[src/rtl/mux_arb_pkg.sv]
// mux_arb_pkg: shared constants, FSM state encoding and one-hot helper for the 16-source round-robin arbiter
//   N_SRC    number of requesters sharing the mux
//   SEL_W    width of the mux select / source index
//   state_t  arbiter state, IDLE (no owner) or BUSY (one owner)
//   onehot16 index -> [0:15] one-hot vector, bit idx set
package mux_arb_pkg;
    localparam int N_SRC = 16;
    localparam int SEL_W = 4;
    typedef enum logic {IDLE = 1'b0, BUSY = 1'b1} state_t;
    function automatic logic [0:15] onehot16(input logic [0:3] idx);
        onehot16 = '0;
        onehot16[idx] = 1'b1;
    endfunction
endpackage

[src/rtl/rr_pick16.sv]
// rr_pick16: combinational rotating-priority picker, first set request scanning from ptr upward with wrap
//   req_i [0:15] candidate requests
//   ptr_i [0:3]  highest-priority index
//   any_o        at least one candidate set
//   idx_o [0:3]  winning index (0 when any_o=0)
module rr_pick16
    import mux_arb_pkg::*;
(
    input  logic [0:15] req_i,
    input  logic [0:3]  ptr_i,
    output logic        any_o,
    output logic [0:3]  idx_o
);
    logic [3:0] j;
    assign any_o = |req_i;
    // Scan from the lowest priority back to ptr so the last hit is the winner.
    always_comb begin
        idx_o = '0;
        j = '0;
        for (int k = N_SRC - 1; k >= 0; k--) begin
            j = ptr_i + 4'(k);
            if (req_i[j]) idx_o = j;
        end
    end
endmodule

[src/rtl/mux16_rr_arbiter.sv]
// mux16_rr_arbiter: round-robin arbiter driving the select of a shared 16:1 mux; optional hold timeout via ARB_TIMEOUT_EN
//   clk        rising-edge clock
//   rst        asynchronous active-high reset
//   req_i      [0:15] per-source requests, req_i[i] maps to mux input i
//   gnt_o      [0:15] registered one-hot grant, zero when idle
//   sel_o      [0:3]  registered mux select (sel_o[0] is MSB), holds last winner while idle
//   valid_o    grant active
//   expired_o  one-cycle pulse when a grant is revoked by the hold timeout (tied 0 without ARB_TIMEOUT_EN)
module mux16_rr_arbiter
    import mux_arb_pkg::*;
#(
    parameter int RESET_PTR = 0,
    parameter int MAX_HOLD  = 8,
    parameter int HOLD_W    = 4
)
(
    input  logic        clk,
    input  logic        rst,
    input  logic [0:15] req_i,
    output logic [0:15] gnt_o,
    output logic [0:3]  sel_o,
    output logic        valid_o,
    output logic        expired_o
);
    if (MAX_HOLD < 1 || (1 << HOLD_W) < MAX_HOLD) begin : g_bad_cfg
        $error("mux16_rr_arbiter: MAX_HOLD must be >=1 and fit in HOLD_W bits");
    end
    state_t      state_q;
    logic [0:15] gnt_q;
    logic [0:3]  sel_q;
    logic [0:3]  ptr_q;
    logic [0:15] cand;
    logic        any;
    logic [0:3]  win;
    logic        keep;
    logic        tmo;
    // The owner is never a candidate: on release its request is already low,
    // and on timeout it must yield to someone else.
    assign cand = (state_q == BUSY) ? req_i & ~onehot16(sel_q) : req_i;
    rr_pick16 u_pick (
        .req_i (cand),
        .ptr_i (ptr_q),
        .any_o (any),
        .idx_o (win)
    );
    assign keep = (state_q == BUSY) && req_i[sel_q] && !tmo;
`ifdef ARB_TIMEOUT_EN
    logic [HOLD_W-1:0] hold_q;
    logic              expired_q;
    assign tmo = (state_q == BUSY) && req_i[sel_q] && any && hold_q == HOLD_W'(MAX_HOLD - 1);
    // Saturating at MAX_HOLD-1 lets a lone owner keep the grant yet yield
    // on the first edge another source shows up.
    always_ff @(posedge clk or posedge rst) begin
        if (rst) begin
            hold_q    <= '0;
            expired_q <= 1'b0;
        end else begin
            expired_q <= tmo;
            hold_q    <= keep ? ((hold_q == HOLD_W'(MAX_HOLD - 1)) ? hold_q : hold_q + 1'b1) : '0;
        end
    end
    assign expired_o = expired_q;
`else
    assign tmo       = 1'b0;
    assign expired_o = 1'b0;
`endif
    always_ff @(posedge clk or posedge rst) begin
        if (rst) begin
            state_q <= IDLE;
            gnt_q   <= '0;
            sel_q   <= '0;
            ptr_q   <= 4'(RESET_PTR);
        end else if (!keep) begin
            if (any) begin
                state_q <= BUSY;
                gnt_q   <= onehot16(win);
                sel_q   <= win;
                ptr_q   <= win + 4'd1;
            end else begin
                state_q <= IDLE;
                gnt_q   <= '0;
            end
        end
    end
    assign gnt_o   = gnt_q;
    assign sel_o   = sel_q;
    assign valid_o = (state_q == BUSY);
endmodule

[config.mk]
export PLATFORM = asap7
export DESIGN_NAME = mux16_rr_arbiter
export DESIGN_NICKNAME = d
export VERILOG_FILES = /design/src/rtl/mux_arb_pkg.sv /design/src/rtl/rr_pick16.sv /design/src/rtl/mux16_rr_arbiter.sv
export SDC_FILE = /design/constraint.sdc
export NUM_CORES = 1
export LEC_CHECK = 0
export BUFFER_PORTS_ARGS = -buffer_cell BUFx2_ASAP7_75t_R
export CORE_AREA = 1 1 14.3 14.5
export CORNER = TC
export CTS_CLUSTER_DIAMETER = 5
export DETAILED_ROUTE_END_ITERATION = 7
export DIE_AREA = 0 0 15.3 15.5
export SLEW_MARGIN = 20
export SYNTH_ARGS = -nofsm -noshare
export SYNTH_HDL_FRONTEND = slang
export SYNTH_SLANG_ARGS = --single-unit
[constraint.sdc]
# times in ps, capacitances in fF
create_clock -name clk -period 605 [get_ports clk]
set_input_delay 30.25 -clock clk [delete_from_list [all_inputs] [get_ports clk]]
set_output_delay 30.25 -clock clk [all_outputs]
set_load 2 [all_outputs]
Word-level counts from Yosys, hierarchy flattened
Cells that the tools add are included.
W data, S select, Z words.
- output and inout bits: 22
- register bits: 25
- reductions and logical operators: 5
- add/subtract/negate cells: 16
- muxes and demuxes: 74
- $lt $le $gt $ge: 20
- bitwise operators: 21
- operator list (cell ; count):
    $ge A5 B5 Y1 const B ; 18
    $not A4 Y5 ; 18
    $bmux W1 S4 ; 17
    $mux W4 ; 16
    $mux W1 ; 37
    $add A4 B4 Y4 const B ; 8
    $mux W16 ; 2
    $add A4 B3 Y4 const B ; 4
    $and A16 B16 Y16 ; 1
    $not A16 Y16 ; 1
    $reduce_or A16 Y1 ; 1
    $lt A5 B1 Y1 const B ; 2
    $add A4 B1 Y4 const B ; 2
    $add A4 B2 Y4 const B ; 2
    $demux W1 S4 ; 2
    $logic_and A1 B1 Y1 ; 3
    $reduce_and A2 Y1 ; 1
    $not A1 Y1 ; 1

Logic depth before layout (Yosys ltp)
- word-level depth: 33
- mapped depth: 17

By module
Synthesis repeated with hierarchy kept, for this count alone.
- cells, all modules: 503
- area, all modules: 55.389 µm²
- by module, submodules not included (module ; cells an instance ; area each (µm²) ; times used):
    rr_pick16 ; 322 ; 31.828 ; 1
    mux16_rr_arbiter ; 181 ; 23.561 ; 1

Worst setup path after synthesis
Ideal clock, no wire load.
- path type: reg-to-reg
- start: register sel_q (netlist bit sel_o[1])
- end: register ptr_q[0] (netlist name)
- arrival time: 557.4 ps
- setup slack: 39.1 ps
- data required time: 596.5 ps
- stages on the path, launching flop included: 16
- cell sequence: DFFASRHQNx1 INVx2 OR5x1 AO32x2 OA22x2 AND2x4 AO21x1 BUFx6f AO21x1 OA211x2 OR5x1 OA22x2 BUFx6f AO21x1 OR4x1 OA211x2
- word-level cells in the longest chain between the ends: 28
- elaborated cells on any way between the ends: 81
- ends and longest elaborated chain (item ; line ; source):
    start, declared ; mux16_rr_arbiter.sv:30 ; logic [0:3] sel_q;
    start signal, assigned ; mux16_rr_arbiter.sv:77 ; sel_q <= win;
    $not A4 Y5 (not written as such) (*) ; mux_arb_pkg.sv:12, mux16_rr_arbiter.sv:46 ;
    $ge A5 B5 Y1 (not written as such) or $lt A5 B1 Y1 (tied branches) ; mux_arb_pkg.sv:12 ; onehot16[idx] = 1'b1;
    $logic_and A1 B1 Y1 (not written as such) ; mux_arb_pkg.sv:12 ;
    $mux W1 (not written as such) ; mux_arb_pkg.sv:12 ;
    $demux W1 S4 ; mux_arb_pkg.sv:12 ;
    $not A16 Y16 ; mux16_rr_arbiter.sv:39 ; assign cand = (state_q == BUSY) ? req_i & ~onehot16(sel_q) : req_i;
    $and A16 B16 Y16 ; mux16_rr_arbiter.sv:39 ;
    $mux W16 ; mux16_rr_arbiter.sv:39 ;
    $bmux W1 S4 ; rr_pick16.sv:22 ; if (req_i[j]) idx_o = j;
    $mux W1 (not written as such) (2 in a row) ; rr_pick16.sv:22 ;
    $mux W4 (16 in a row) ; rr_pick16.sv:22 ;
    $add A4 B1 Y4 ; mux16_rr_arbiter.sv:78 ; ptr_q <= win + 4'd1;
    end signal, assigned ; mux16_rr_arbiter.sv:72 ; ptr_q <= 4'(RESET_PTR);
    end signal, assigned ; mux16_rr_arbiter.sv:78 ;
    end, declared ; mux16_rr_arbiter.sv:31 ; logic [0:3] ptr_q;
Mark *: on every way between the ends. The rest lies on a longest branch, timed or not. The select of a mux whose other input is x is not followed.
A chain may end at the register's enable or synchronous reset.

Worst setup path after layout
- start: register sel_q (netlist bit sel_o[2])
- end: register ptr_q[0] (netlist name)
Same word-level chain as after synthesis.

==> summary.md <==
| Metric | Value |
|---|---|
| Clk sink count | 25 |
| IO Count | 40 |
| Arrival time worst endpoint | ~640 ps |
| DIE WIDTH | ~15 um |
| Synth Warn # | 1 |
| Worst-Skew Late Latency | 54 ps |
| Vias in the first global route | roughly 5300 |
| Syn_area_per_cell | roughly 0.12 um^2 |
| Synth area leaders | DFFASRHQNx1 (14%), AND2x2 (7.0%), AO31x2 (6.7%) |
| Die height | approximately 16 um |
| Slowest stage cell, crit path | OR5x1 |
| Clock Pin Slew Worst Setup and Hold Paths | between 20 and 30 ps |
| # Max-Cap Violations | 0 |
| Residual DRC | 0 |
| Final HPWL DP | around 1500 um |
| Proportion of layout cells with a drive suffix above 1 | 0.406 |
| CTS tree | built |
| WS Path Type | register to register |
| Starting Density | 0.397 |
| Post-CTS Setup Bufs | 0 |
| Worst Hold Class | input pin to asynchronous set/reset pin |
| Slowest Stage Delay on Critical Path | between 60 and 70 ps |
| Critical path buffers and inverters | 2 |
| Via density | ~8.5 |
| M4 wire len | roughly 170 um |
| Global-route usage over all layers | 0.0956 |
| Die ar. | about 240 um^2 |
| Cell mode on critical path | AO21x1 |
| Area Overhead vs Synth | 7.95% |
| Post-layout util | 0.429 |
| Clock Tree Buf Depth | 2 |
| Routed wire length | around 1900 um |
| Final Max Tran Viols | 0 |
| Initial DRC count | 152 |
| Number of synthesized register bits | 25 |
| M3 wire length | roughly 1000 um |
| Sequential area share after synthesis | 0.136 |
| Drt wl/cell | 2.64 um |
| Minimum clock period | 591 ps |
| Final Hold Fails | 0 |
| CP Max Fanout | 18 |
| Finished Cell Area | 75.0 um^2 |
| Placed inst area | around 75 um^2 |
| Crit path from | sel_o[2] |
| Post-route antenna net violation count | 0 |
| Number of diodes | 0 |
| R2R depth | 14 |
| CORE AREA | 175 um^2 |
| Crit path max-delay family | compound AO/OA/AOI/OAI gates |
| R2R setup slack | approximately 14 ps |
| Gr ovfl total | 0 |
| RR Startpoint | sel_o[2] |
| Ys flop type | DFFASRHQNx1 |
| Status | finished clean |
| R2R Path End | ptr_q[0] |
| WP depth | 14 |
| Nets | 642 |
| CP Data Required Time | 655 ps |
| Endpoints failing setup | 0 |
| Synth area leader | DFFASRHQNx1 |
| Critical-path cell list | BUFx6f > INVx3 > OR5x1 > AO32x2 > OA22x2 > AND2x4 > AO21x1 > AO21x1 > OA211x2 > OR5x1 > OA22x2 > AO21x1 > OR4x1 > OA211x2 |
| Worst-Margin Slew | about 210 ps |
| Placer Congestion | 0.589 |
| Crit start category | register |
| CTS buffer count | 3 |
| Rows | just under 50 |
| First-pass GRT wire length | 2920 um |
| I/O Buffers | 38 |
| Htree depth | 1 |
| M2 wire length | around 710 um |
| Rel. slew slack | 0.348 |
| Drt pass-1 iters | 4 |
| Synth top cells by count | AND2x2 (56), INVx1 (44), NAND2x1 (41) |
| Setup TNS | 0 ps |
| Ys async rst share | 1.00 |
| Syn Inst Count | 580 |
| Max Clock Skew | 3.21 ps |
| Clk root buf | BUFx4 |
| Via count | roughly 6100 |
| Largest net degree at the start of global routing | 53 |
| Maximum clock frequency | approximately 1700 MHz |
| Cell variety after synth | 44 |
| Top-count cell post-synth | AND2x2 |
| Synth top area share | 0.136 |
| Final worst-path cycle share | 0.977 |
| RSZ-0062 raised after global routing | false |
| CP Capture Type | register |
| Cell Area, Synth | approximately 70 um^2 |
[cell families (layout without fill, tap and decap cells)]
family | after synthesis | count (layout) | share of synthesized area
compound gates | 233 | 233 | 0.456
xor+xnor | 16 | 16 | 0.0369
flops | 25 | 25 | 0.136
simple gates | 216 | 216 | 0.289
other cells | 2 | 26 | 0.00126
buf+inv | 88 | 107 | 0.0810
[through the flow]
stage	std cells	setup slack, ps	hold WS [ps]
floorplan	604	39.1	54.8
global placement	717	28.1	58.0
detailed placement	717	24.2	58.5
CTS	721	20.2	26.1
global route	721	2.85	29.5
finish	721	14.1	25.5
[placed cells by master (no fill, tap or decap), drive strengths merged, types with 3 or more instances in the layout]
cell type and count:
AND3 20, AO221 23, AND2 57, INV 47
AO21 37, OA31 7, AO22 7, OR5 9
TIEHI 25, NOR3 5, AOI21 13, AO32 15
DFFASRHQN 25, OR4 13, BUF 60, OR2 12
OA211 39, OR3 26, OA21 27, AOI221 4
AO31 20, OAI22 3, AO211 6, NAND2 41
XNOR2 15, OAI21 9, AOI211 8, NOR2 23
AOI22 11, AND4 6
[per-layer routing]
metal  GRT usage  vias up  share of wire
M4        0.0130       23          0.088
M1             -     2258              -
M2         0.226     3475           0.37
M7             0        -              0
M3         0.211      384           0.53
M6             0        0              0
M5       0.00701        0          0.011
[sequential cells by signal (all words and copies together), names as in the netlist]
name / flops
gnt_o: 16
ptr_q: 4
valid_o: 1
sel_o: 4
[layout make-up]
class	instances	area, um^2
Fill cell	919	100
Multi-Input combinational cell	465	54.3
Clock buffer	4	0.379
Inverter	47	2.17
Sequential cell	25	9.48
Tap cell	98	2.86
Tie cell	26	1.14
Timing Repair Buffer	56	4.69
[how the worst max path moves through the flow]
stage | to
global route | ptr_q[0]
detailed placement | ptr_q[0]
finish | ptr_q[0]
floorplan | ptr_q[0]
CTS | ptr_q[0]
global placement | ptr_q[0]
[timing repair]
| item | in CTS | in global routing |
|---|---|---|
| hold buffers | 0 | 0 |
| resized for setup | 0 | 1 |
| setup endpoints to repair | 0 | 1 |
| endpoints found under the hold margin | 0 | 0 |
Power is not shown: default switching activity piles up to over one toggle a cycle in this logic, so the estimate is an artifact.
